## config.mk

```make
export PLATFORM = ihp-sg13g2
export DESIGN_NAME = trig_multi_flat
export DESIGN_NICKNAME = d
export VERILOG_FILES = /design/src/rtl/trig_multi_if.sv /design/src/rtl/trig_multi.sv /design/src/flat_wrapper.sv
export SDC_FILE = /design/constraint.sdc
export NUM_CORES = 1
export LEC_CHECK = 0
export ABC_AREA = 1
export BUFFER_PORTS_ARGS = -buffer_cell sg13g2_buf_2
export CAP_MARGIN = 20
export CELL_PAD_IN_SITES_DETAIL_PLACEMENT = 1
export CELL_PAD_IN_SITES_GLOBAL_PLACEMENT = 1
export CORE_MARGIN = 25
export CORE_UTILIZATION = 41
export DETAILED_ROUTE_END_ITERATION = 7
export HOLD_SLACK_MARGIN = 0.02
export PLACE_DENSITY_LB_ADDON = 0.1
export SLEW_MARGIN = 0
export SYNTH_ARGS = -nofsm -noshare
export SYNTH_HDL_FRONTEND = slang
export SYNTH_SLANG_ARGS = --single-unit
```

## constraint.sdc

```tcl
create_clock -name clk -period 1.2 [get_ports clk]
set_input_delay 0.12 -clock clk [delete_from_list [all_inputs] [get_ports clk]]
set_output_delay 0.12 -clock clk [all_outputs]
set_load 0.1 [all_outputs]
```

## src/rtl/trig_multi_if.sv

```systemverilog
// trig_multi_if: the bus between the ranging sequencer / echo capture side
// and the multi-channel trigger generator.
//   enable     start request; a rising edge starts one trigger
//   pulse_len  trigger high time in clk cycles (0 acts as 1)
//   holdoff    guard time after the pulse in clk cycles
//   ch_mask    per-channel participation in the round-robin rotation
//   sig        one-hot (or zero) trigger outputs
//   ch_idx     channel of the current or most recent trigger
//   ready      high only while idle
//   done       one-cycle pulse when a trigger sequence completes
//   err        one-cycle pulse when a start is rejected (ch_mask == 0)
//   auto_run   only with TRIG_MULTI_AUTO_EN: chain channels without new starts
// master = sequencer side, slave = trig_multi.
interface trig_multi_if #(
    parameter int CNT_LEN = 8,
    parameter int N_CH    = 4
);
    localparam int CH_W = $clog2(N_CH);

    logic               enable;
    logic [CNT_LEN-1:0] pulse_len;
    logic [CNT_LEN-1:0] holdoff;
    logic [N_CH-1:0]    ch_mask;
    logic [N_CH-1:0]    sig;
    logic [CH_W-1:0]    ch_idx;
    logic               ready;
    logic               done;
    logic               err;
`ifdef TRIG_MULTI_AUTO_EN
    logic               auto_run;
`endif

    modport master (
`ifdef TRIG_MULTI_AUTO_EN
        output auto_run,
`endif
        output enable, pulse_len, holdoff, ch_mask,
        input  sig, ch_idx, ready, done, err
    );

    modport slave (
`ifdef TRIG_MULTI_AUTO_EN
        input  auto_run,
`endif
        input  enable, pulse_len, holdoff, ch_mask,
        output sig, ch_idx, ready, done, err
    );
endinterface

```

## src/rtl/trig_multi.sv

```systemverilog
// trig_multi: round-robin trigger generator for N_CH ultrasonic sensors.
// Each rising edge of enable (seen while idle) fires one pulse of
// max(pulse_len,1) cycles on the next enabled channel after the last one
// used, followed by holdoff quiet cycles, then a one-cycle done.
// Ports:
//   clk   system clock
//   rst   asynchronous active-low reset
//   bus   trig_multi_if.slave (enable, pulse_len, holdoff, ch_mask in;
//         sig, ch_idx, ready, done, err out)
// Optional macro TRIG_MULTI_AUTO_EN: adds bus.auto_run; while set, the end
// of a sequence immediately relaunches on the next channel with freshly
// sampled ch_mask/pulse_len/holdoff (done still pulses, ready stays low).
module trig_multi #(
    parameter int CNT_LEN = 8,
    parameter int N_CH    = 4
) (
    input  logic         clk,
    input  logic         rst,
    trig_multi_if.slave  bus
);
    localparam int CH_W = $clog2(N_CH);

    localparam logic [1:0] S_IDLE  = 2'd0;
    localparam logic [1:0] S_PULSE = 2'd1;
    localparam logic [1:0] S_HOLD  = 2'd2;

    logic [1:0]         state_q, state_d;
    logic               en_q;
    logic [CNT_LEN-1:0] cnt_q, cnt_d;
    logic [CNT_LEN-1:0] plen_q, plen_d;
    logic [CNT_LEN-1:0] hold_q, hold_d;
    logic [N_CH-1:0]    sig_q, sig_d;
    logic [CH_W-1:0]    ptr_q, ptr_d;
    logic [CH_W-1:0]    idx_q, idx_d;
    logic               ready_q, ready_d;
    logic               done_q, done_d;
    logic               err_q, err_d;

    logic               start;
    logic               pulse_last, hold_last;
    logic               launch, finish;
    logic [CH_W-1:0]    nxt_ch, cand;

    assign start      = bus.enable && !en_q;
    // pulse_len of 0 behaves as 1: the first pulse cycle is also the last
    assign pulse_last = (plen_q == '0) || (cnt_q == plen_q - CNT_LEN'(1));
    assign hold_last  = (cnt_q == hold_q - CNT_LEN'(1));

    // Next set mask bit strictly after ptr_q, wrapping; scanning offsets
    // downward lets the smallest offset win. Offset N_CH lands on ptr_q
    // itself, which covers a single-bit mask reusing its channel.
    always_comb begin
        nxt_ch = ptr_q;
        cand   = ptr_q;
        for (int off = N_CH; off >= 1; off--) begin
            cand = CH_W'((int'(ptr_q) + off) % N_CH);
            if (bus.ch_mask[cand]) nxt_ch = cand;
        end
    end

    always_comb begin
        state_d = state_q;
        cnt_d   = cnt_q;
        plen_d  = plen_q;
        hold_d  = hold_q;
        sig_d   = sig_q;
        ptr_d   = ptr_q;
        idx_d   = idx_q;
        done_d  = 1'b0;
        err_d   = 1'b0;
        launch  = 1'b0;
        finish  = 1'b0;

        case (state_q)
            S_IDLE: begin
                if (start) begin
                    if (bus.ch_mask == '0) err_d  = 1'b1;
                    else                   launch = 1'b1;
                end
            end
            S_PULSE: begin
                cnt_d = cnt_q + CNT_LEN'(1);
                if (pulse_last) begin
                    sig_d = '0;
                    cnt_d = '0;
                    if (hold_q != '0) state_d = S_HOLD;
                    else              finish  = 1'b1;
                end
            end
            S_HOLD: begin
                cnt_d = cnt_q + CNT_LEN'(1);
                if (hold_last) finish = 1'b1;
            end
            default: state_d = S_IDLE;
        endcase

        if (finish) begin
            done_d  = 1'b1;
            state_d = S_IDLE;
`ifdef TRIG_MULTI_AUTO_EN
            // a zero mask here just ends the run quietly, no err
            if (bus.auto_run && (bus.ch_mask != '0)) launch = 1'b1;
`endif
        end

        if (launch) begin
            plen_d        = bus.pulse_len;
            hold_d        = bus.holdoff;
            ptr_d         = nxt_ch;
            idx_d         = nxt_ch;
            cnt_d         = '0;
            sig_d         = '0;
            sig_d[nxt_ch] = 1'b1;
            state_d       = S_PULSE;
        end

        ready_d = (state_d == S_IDLE);
    end

    always_ff @(posedge clk or negedge rst) begin
        if (!rst) begin
            state_q <= S_IDLE;
            en_q    <= 1'b0;
            cnt_q   <= '0;
            plen_q  <= '0;
            hold_q  <= '0;
            sig_q   <= '0;
            ptr_q   <= CH_W'(N_CH - 1);
            idx_q   <= '0;
            ready_q <= 1'b1;
            done_q  <= 1'b0;
            err_q   <= 1'b0;
        end else begin
            state_q <= state_d;
            en_q    <= bus.enable;
            cnt_q   <= cnt_d;
            plen_q  <= plen_d;
            hold_q  <= hold_d;
            sig_q   <= sig_d;
            ptr_q   <= ptr_d;
            idx_q   <= idx_d;
            ready_q <= ready_d;
            done_q  <= done_d;
            err_q   <= err_d;
        end
    end

    assign bus.sig    = sig_q;
    assign bus.ch_idx = idx_q;
    assign bus.ready  = ready_q;
    assign bus.done   = done_q;
    assign bus.err    = err_q;
endmodule
```

## src/flat_wrapper.sv

```systemverilog
// flat-port wrapper written by rule: the top's interface ports become plain ports
module trig_multi_flat 
#(
    parameter int CNT_LEN = 8,
    parameter int N_CH    = 4
)
  (clk, rst, bus_enable, bus_pulse_len, bus_holdoff, bus_ch_mask, bus_sig, bus_ch_idx, bus_ready, bus_done, bus_err);
  trig_multi_if #(.CNT_LEN(CNT_LEN), .N_CH(N_CH)) bus_i ();
  input  logic clk;
  input  logic rst;
  input wire logic [$bits(bus_i.enable)-1:0] bus_enable;
  input wire logic [$bits(bus_i.pulse_len)-1:0] bus_pulse_len;
  input wire logic [$bits(bus_i.holdoff)-1:0] bus_holdoff;
  input wire logic [$bits(bus_i.ch_mask)-1:0] bus_ch_mask;
  output wire logic [$bits(bus_i.sig)-1:0] bus_sig;
  output wire logic [$bits(bus_i.ch_idx)-1:0] bus_ch_idx;
  output wire logic [$bits(bus_i.ready)-1:0] bus_ready;
  output wire logic [$bits(bus_i.done)-1:0] bus_done;
  output wire logic [$bits(bus_i.err)-1:0] bus_err;
  assign bus_i.enable = bus_enable;
  assign bus_i.pulse_len = bus_pulse_len;
  assign bus_i.holdoff = bus_holdoff;
  assign bus_i.ch_mask = bus_ch_mask;
  assign bus_sig = bus_i.sig;
  assign bus_ch_idx = bus_i.ch_idx;
  assign bus_ready = bus_i.ready;
  assign bus_done = bus_i.done;
  assign bus_err = bus_i.err;
  trig_multi #(.CNT_LEN(CNT_LEN), .N_CH(N_CH)) u_core (.clk(clk), .rst(rst), .bus(bus_i));
endmodule
```

* Yosys cells after proc, flatten, opt, wreduce, memory -nomap -nowiden
Index checks and enable logic that the tools add are counted.
Storage, ports and cells: bits in registers 38, bits of input ports 23, logic and storage cells 78
Operators by class: equal/unequal tests 4, add/subtract/negate cells 7, reductions and logical operators 14, order comparisons 6, multiplexer cells 36
Operators by type and width (count):
- equality test 8 bit | 2
- two-way mux 2 bit | 8
- two-way mux 8 bit | 2
- case mux 8 bit (2 select lines) | 1
- subtractor 8 x 1 -> 8 bit (second input constant) | 2
- < comparator 2 x 3 -> 1 bit (second input constant) | 5
- two-way mux 1 bit | 15
- two-way mux 4 bit | 3
- adder 8 x 1 -> 8 bit (second input constant) | 1
- binary-select mux 1 bit (select 2 bit) | 4
- logical NOT 8 bit | 1
- nonzero test 8 bit | 1
- adder 2 x 1 -> 2 bit (second input constant) | 2
- adder 2 bit (second input constant) | 2
- logical NOT 2 bit | 2
- logical NOT 4 bit | 1
- case mux 2 bit (2 select lines) | 1
- nonzero test 2 bit | 2
- nonzero test 3 bit | 1
- demux 1 bit (select 2 bit) | 1
- equality test 2 x 1 -> 1 bit (second input constant) | 1
- equality test 2 bit (second input constant) | 1
- >= comparator 2 x 1 -> 1 bit (second input constant) | 1
- logical AND 1 bit | 2
- other kinds (5) | 5

* Longest topological paths before layout
Gate-level depths: netlist (run 1).
depth in word-level cells 12, depth in mapped cells 15, mapped depth without buffers 15

* Least setup slack after synthesis (run 1)
No wires, ideal clock.
path kind flip-flop to flip-flop, start point register u_core.plen_q[1], end point register u_core.ready_q (netlist: u_core.bus.ready), path buffers 0, cell stages (with the launch flop) 13, slack -0.055 ns, arrival 1.137 ns, clock period less this slack 1.255 ns, required time 1.082 ns, setup time 0.118 ns, path through dfrbpq_1 > nor2_2 > nand3_1 > nor2_2 > nand3_1 > nand2_1 > xor2_1 > nand3_1 > nand2_2 > nand2_2 > nand2_2 > nand3_1 > nand2_1
On the way: longest elaborated chain between the ends 8, elaborated cells between the ends (all ways) 11
RTL lines:
- start, declared | RTL line trig_multi.sv:30 | logic [CNT_LEN-1:0] plen_q, plen_d;
- start signal, assigned | RTL line trig_multi.sv:137 | plen_q <= plen_d;
- subtractor 8 x 1 -> 8 bit | RTL line trig_multi.sv:46 | assign pulse_last = (plen_q == '0) || (cnt_q == plen_q - CNT_LEN'(1));
- equality test 8 bit | RTL line trig_multi.sv:46
- logical OR 1 bit * | RTL line trig_multi.sv:46
- two-way mux 2 bit / two-way mux 1 bit (equally long branches) | RTL line trig_multi.sv:83 | if (pulse_last) begin
- case mux 2 bit (2 select lines) / case mux 1 bit (2 select lines) (equally long branches) | RTL line trig_multi.sv:74 | case (state_q)
- two-way mux 2 bit * | RTL line trig_multi.sv:97 | if (finish) begin
- two-way mux 2 bit * | RTL line trig_multi.sv:106 | if (launch) begin
- logical NOT 2 bit * | RTL line trig_multi.sv:117 | ready_d = (state_d == S_IDLE);
- end signal, assigned | RTL line trig_multi.sv:142 | ready_q <= ready_d;
- end, declared | RTL line trig_multi.sv:35 | logic ready_q, ready_d;
Every way passes the cells marked *; elsewhere a longest branch is shown, timed or not. A chain may end at the register's enable or synchronous reset.

* Worst setup path after layout (run 1)
start point register u_core.plen_q[1], end point register u_core.cnt_q[4]
On the way: longest elaborated chain between the ends 6, elaborated cells between the ends (all ways) 7
RTL lines:
- subtractor 8 x 1 -> 8 bit | RTL line trig_multi.sv:46
- equality test 8 bit | RTL line trig_multi.sv:46
- logical OR 1 bit * | RTL line trig_multi.sv:46
- two-way mux 8 bit * | RTL line trig_multi.sv:83
- case mux 8 bit (2 select lines) * | RTL line trig_multi.sv:74
- two-way mux 8 bit * | RTL line trig_multi.sv:106
- end signal, assigned | RTL line trig_multi.sv:136 | cnt_q <= cnt_d;
- end, declared | RTL line trig_multi.sv:29 | logic [CNT_LEN-1:0] cnt_q, cnt_d;
Marks and branches as above.

==> impl_metrics.tcl, run 1 <==
set metrics [dict create \
    die_y_um 145 \
    cts_tree "done" \
    violations "negative setup slack" \
    wire_per_inst_um 22.2 \
    firstDrtPassIters 4 \
    cp_data_required_time_ps 1310 \
    crit_arrival_ps 1540 \
    coreArea_sq_mm 0.00853 \
    worst-path-max-fanout 7 \
    synth_area_sq_mm 0.00367 \
    dp_slack_ps -180 \
    syn2layout_area_growth_pct 28.4 \
    grtUsageTotal 0.0493 \
    root_buffer "buf_4" \
    cp_slowest_cell "dfrbpq_2" \
    ys_ff_latch 38 \
    power_leakage_nw 227 \
    end_kind "register" \
    finalSetupViolCount 16 \
    portBuffers 31 \
    mostFrequentLayoutCells "buf_1, buf_2, dfrbpq_1" \
    syn_nets 257 \
    wirelength_mm 7.67 \
    crit_path_max_incr_delay_ps 190 \
    insertion_delay_ps 230 \
    stdcell_count 345 \
    synth_comb_area_leader "simple AND/OR/NAND/NOR gates" \
    numCtsBuffers 9 \
    nWellTaps 0 \
    syn_inst 234 \
    clk_pin_slew_worst_paths_ps 40 \
    ios 32 \
    antenna_found_initial 0 \
    syn-mean-instance-area_sq_um 15.7 \
    rsz0062_at_grt "true" \
    peakVddDrop_mv 15.5 \
    drv_fanout 0 \
    diodes 0 \
    synthMuxAreaShare 0.0395 \
    cap_violations 0 \
    fmax_mhz 702 \
    relSlewSlack 0.911 \
    dieArea_sq_mm 0.0209 \
    routabilityCongestion 0.469 \
    finalCritPeriodShare 1.19 \
    fin_ws_ps -225 \
    reg2reg_slack_ps -230 \
    gr-total-overflow 0 \
    fillers 619 \
    synth_cell_types 22 \
    yosys.area_share.simple 0.234 \
    synthXorXnorAreaFrac 0.0989 \
    clock_skew_ps 7.64 \
    postRouteAntennaNets 0 \
    hpwlAfterDp_mm 5.90 \
    routed-via-count 1753 \
    path_common_cell "nand2_1" \
    drt_iter0_drc 86 \
    start_util 0.430 \
    final_layout_size_suffix_gt1_frac 0.226 \
    finish.utilization 0.552 \
    ys_warn_count 1 \
    nets 363 \
    ys_seq_area_frac 0.507 \
    clkSinkCount 38 \
    power_density_mw_per_mm2 1150 \
    htreeDepth 3 \
    min_period_ps 1430 \
    cp_cell_sequence "nor2_2 > buf_1 > buf_1 > xnor2_1 > nand2_1 > nand2_1 > nand2_1 > nor2_1 > nand2_1 > nor2_2 > nand3_1 > nand2_2 > nand2_2 > nand2_2 > buf_1 > nor3_2" \
    fp.dieW_um 145 \
    grt_pass1_vias 1898 \
    clk_path_buf_depth 2 \
    drc 0 \
    worstSetupPathType "reg2reg" \
    hold_viol 0 \
    rows 24 \
    final_common_cell "buf_1" \
    place_inst 318 \
    grt_pass1_wl_mm 11.8 \
    crit_path_start_kind "register" \
    grt_max_degree 9 \
    min_path_type "in2reg" \
    power.total_mw 5.42 \
    outcome "finished, violations left" \
    via_per_inst 5.08 \
    setup_tns_ps -3030 \
    report.final.slew_viol_count 0 \
    tightest_slew_ps 223 \
    synth_compound_area_frac 0.0737 \
]
==> metrics by stage <==
stage | hold WS (ps) | cell area [sq um]
floorplan | 152 | 3670
global placement | 220 | 4370
detailed placement | 225 | 4370
CTS | 65.3 | 4620
global route | 54.1 | 4710
finish | 72.6 | 4710
==> cell type report <==
| cell class | instances | area [sq um] | share of cell area |
|---|---|---|---|
| sequential | 38 | 1870 | 0.396 |
| multi-input combinational | 167 | 1690 | 0.360 |
| inverter | 25 | 140 | 0.0296 |
| timing repair buffer | 99 | 833 | 0.177 |
| clock buffer | 14 | 167 | 0.0354 |
| clock inverter | 2 | 10.9 | 0.00231 |
==> state kept, by name, summed over array words and instances, names as in the netlist <==
register,count
u_core.hold_q,8
u_core.state_q,2
u_core.bus.done,1
u_core.bus.sig,4
u_core.bus.ch_idx,2
u_core.plen_q,8
u_core.en_q,1
u_core.bus.err,1
u_core.cnt_q,8
u_core.ptr_q,2
u_core.bus.ready,1
==> worst max-delay path: cells and delay by family (launching register included) <==
kind / cells / cell delay [ps]
simple gates: 12 / 780
buf+inv: 3 / 260
flops: 1 / 190
xor+xnor: 1 / 80
==> power breakdown <==
part	total, mW	internal (mW)	switching (mW)
logic	2.13	0.914	1.21
clock network	0.647	0.327	0.320
registers	2.65	2.42	0.228
total	5.42	3.66	1.76
==> timing repair <==
item | 4_1_cts | 5_1_grt
resized for setup | 11 | 10
hold buffers | 1 | 0
setup buffers | 1 | 9
pin swaps | 0 | 7
setup endpoints to repair | 16 | 31
endpoints found under the hold margin | 1 | 0
==> Yosys cell counts <==
cell type,n,share of area
inv_2,2,0.0040
nand3_1,17,0.042
nand2_1,32,0.063
xnor2_1,21,0.083
o21ai_1,13,0.032
dfrbpq_1,38,0.51
a21o_1,2,0.0069
buf_1,3,0.0059
xor2_1,4,0.016
nor4_1,1,0.0030
nor2b_1,3,0.0074
nand2_2,5,0.015
inv_1,23,0.034
nor2_1,30,0.059
nand4_1,2,0.0059
nand2b_1,5,0.012
nor3_1,7,0.017
or2_2,1,0.0030
a21oi_1,14,0.035
mux2_1,8,0.040
nor2_2,2,0.0059
buf_2,1,0.0025
==> metal layers <==
metal / vias to the layer above / wire length [um] / GRT usage
Metal2: 743 / 4680 / 0.132
Metal3: 4 / 2970 / 0.0725
Metal4: 0 / 20 / 0
Metal1: 1006 / - / -
Metal5: - / 0 / 0
==> cells by family (layout without fill, tap and decap cells) <==
group                     after synthesis  in the layout
AOI/OAI and AO/OA                      29             29
DFF                                    38             38
muxes                                   8              8
xor gates and xnor gates               25             25
buffers and inverters                  29            140
and+or+nand+nor                       105            105
==> worst paths after layout <==
| path | startpoint | endpoint | cells past startpoint |
|---|---|---|---|
| worst min register to register | u_core.plen_q[6] | u_core.plen_q[6] | 2 |
| max in group asynchronous | rst | u_core.plen_q[2] | 3 |
| worst max register to register | u_core.plen_q[1] | u_core.cnt_q[4] | 16 |
| worst min-delay path | bus_pulse_len[3] | u_core.plen_q[3] | 3 |
| worst max-delay path | u_core.plen_q[1] | u_core.cnt_q[4] | 16 |
| min in group asynchronous | rst | u_core.en_q | 1 |
Power figures use the tool's default switching activity.
==> run 2, diff against run 1 <==
--- a/config.mk
+++ b/config.mk
@@ -15,6 +15,8 @@
 export DETAILED_ROUTE_END_ITERATION = 7
 export HOLD_SLACK_MARGIN = 0.02
 export PLACE_DENSITY_LB_ADDON = 0.1
+export RECOVER_POWER = 50
+export SKIP_LAST_GASP = 1
 export SLEW_MARGIN = 0
 export SYNTH_ARGS = -nofsm -noshare
 export SYNTH_HDL_FRONTEND = slang
==> impl_metrics.tcl, run 2 (synthesized netlist as in run 1, its figures left out) <==
set metrics [dict create \
    outcome "finished, violations left" \
    violations "negative setup slack" \
    end_kind "register" \
    cp_data_required_time_ps 1310 \
    fp.dieW_um 145 \
    coreArea_sq_mm 0.00853 \
    firstDrtPassIters 4 \
    min_path_type "in2reg" \
    clkSinkCount 38 \
    die_y_um 145 \
    clk_pin_slew_worst_paths_ps 40 \
    fmax_mhz 703 \
    design_area_sq_mm 0.00469 \
    report.final.slew_viol_count 0 \
    numCtsBuffers 9 \
    relSlewSlack 0.899 \
    via_per_inst 5.08 \
    peakVddDrop_mv 15.4 \
    final_layout_size_suffix_gt1_frac 0.217 \
    drt_iter0_drc 85 \
    grtUsageTotal 0.0493 \
    min_period_ps 1420 \
    drv_fanout 0 \
    power.total_mw 5.42 \
    fin_ws_ps -223 \
    routabilityCongestion 0.469 \
    dieArea_sq_mm 0.0209 \
    final_common_cell "buf_1" \
    place_inst 318 \
    htreeDepth 3 \
    ios 32 \
    diodes 0 \
    cts_tree "done" \
    start_util 0.430 \
    p_sw_mw 1.76 \
    worst-path-max-fanout 7 \
    wire_per_inst_um 22.2 \
    gr-total-overflow 0 \
    stdcell_count 345 \
    insertion_delay_ps 230 \
    finalSetupViolCount 16 \
    power_leakage_nw 227 \
    root_buffer "buf_4" \
    power_frac_seq 0.489 \
    hpwlAfterDp_mm 5.90 \
    mostFrequentLayoutCells "buf_1, buf_2, dfrbpq_1" \
    routed-via-count 1753 \
    worstSetupPathType "reg2reg" \
    clock_skew_ps 7.88 \
    wirelength_mm 7.65 \
    antenna_found_initial 0 \
    place_area_sq_mm 0.00437 \
    portBuffers 31 \
    power_density_mw_per_mm2 1150 \
    finalCritPeriodShare 1.19 \
    finish.utilization 0.550 \
    swShare 0.325 \
    crit_arrival_ps 1530 \
    syn2layout_area_growth_pct 27.8 \
    drc 0 \
    cap_violations 0 \
    clk_path_buf_depth 2 \
    nWellTaps 0 \
    grt_max_degree 9 \
    clockPowerShare 0.119 \
    hold_viol 0 \
    wl_metal4_um 24 \
    p_comb_frac 0.392 \
    wl_metal2_mm 4.67 \
    postRouteAntennaNets 0 \
    rsz0062_at_grt "true" \
    nets 363 \
    rows 24 \
    internal_power_mw 3.66 \
    grt_pass1_wl_mm 11.8 \
    wl_metal3_mm 2.96 \
    tightest_slew_ps 253 \
    top_layer_used "Metal4" \
    reg_top3 "u_core.cnt_q: 8 flops, u_core.hold_q: 8 flops, u_core.plen_q: 8 flops" \
    crit_path_start_kind "register" \
    grt_pass1_vias 1898 \
]
-- run 2: changes by cell type in the layout (fill, tap and decap cells not counted) --
cell   delta
buf_1     +3
buf_2     -2
buf_8     -1
-- run 2: worst paths after layout --
check	endpoint	start	depth (start not counted)	slack [ps]
worst max-delay path	u_core.cnt_q[4]	u_core.plen_q[1]	16	-220
min in group asynchronous	u_core.en_q	rst	1	150
worst min register to register	u_core.plen_q[6]	u_core.plen_q[6]	2	310
worst max register to register	u_core.cnt_q[4]	u_core.plen_q[1]	16	-220
max in group asynchronous	u_core.cnt_q[0]	rst	3	470
worst min-delay path	u_core.plen_q[3]	bus_pulse_len[3]	3	70
-- run 2: metal layers --
layer / global-route usage / vias up
Metal2: 0.132 / 741
Metal1: - / 1006
Metal5: 0 / -
Metal3: 0.0725 / 6
Metal4: 0 / 0
-- run 2: what timing repair did --
action / 4_1_cts / 5_1_grt
endpoints found under the hold margin: 1 / 0
setup buffers: 1 / 9
hold buffers: 1 / 0
endpoints found under the setup margin: 16 / 31
gates resized for setup: 11 / 10
pin swaps: 0 / 7
-- run 2: area by class of cell --
cell class	count	area, sq um
clock inverter	2	10.9
timing repair buffer	99	813
multi-input combinational	167	1690
sequential	38	1870
inverter	25	140
fill	620	3840
clock buffer	14	167
-- run 2: per-stage QoR --
stage                     setup TNS, ps  worst slack [ps]  hold slack (ps)
after CTS                         -2560              -192             65.3
after global placement            -1130              -104              220
after floorplan                    -147             -51.0              152
after global routing              -6050              -384             54.1
final                             -3000              -223             72.5
after detailed placement          -2300              -180              225
-- run 2: worst max-delay path: stages (launching register included) --
cell and delay (ps):
dfrbpq_2 190, nor2_2 70, buf_1 90, buf_1 70, xnor2_1 80, nand2_1 60, nand2_1 40, nand2_1 50
nor2_1 60, nand2_1 60, nor2_2 60, nand3_1 110, nand2_2 70, nand2_2 80, nand2_2 80, buf_1 100
nor3_2 40
-- run 2: power by group through the flow --
stage | logic [mW] | clock network, mW | registers, mW
after floorplan | 1.16 | 0 | 2.90
after global placement | 1.94 | 0 | 2.66
after detailed placement | 2.00 | 0 | 2.67
after CTS | 2.07 | 0.661 | 2.65
after global routing | 2.36 | 0.712 | 2.70
final | 2.12 | 0.646 | 2.65
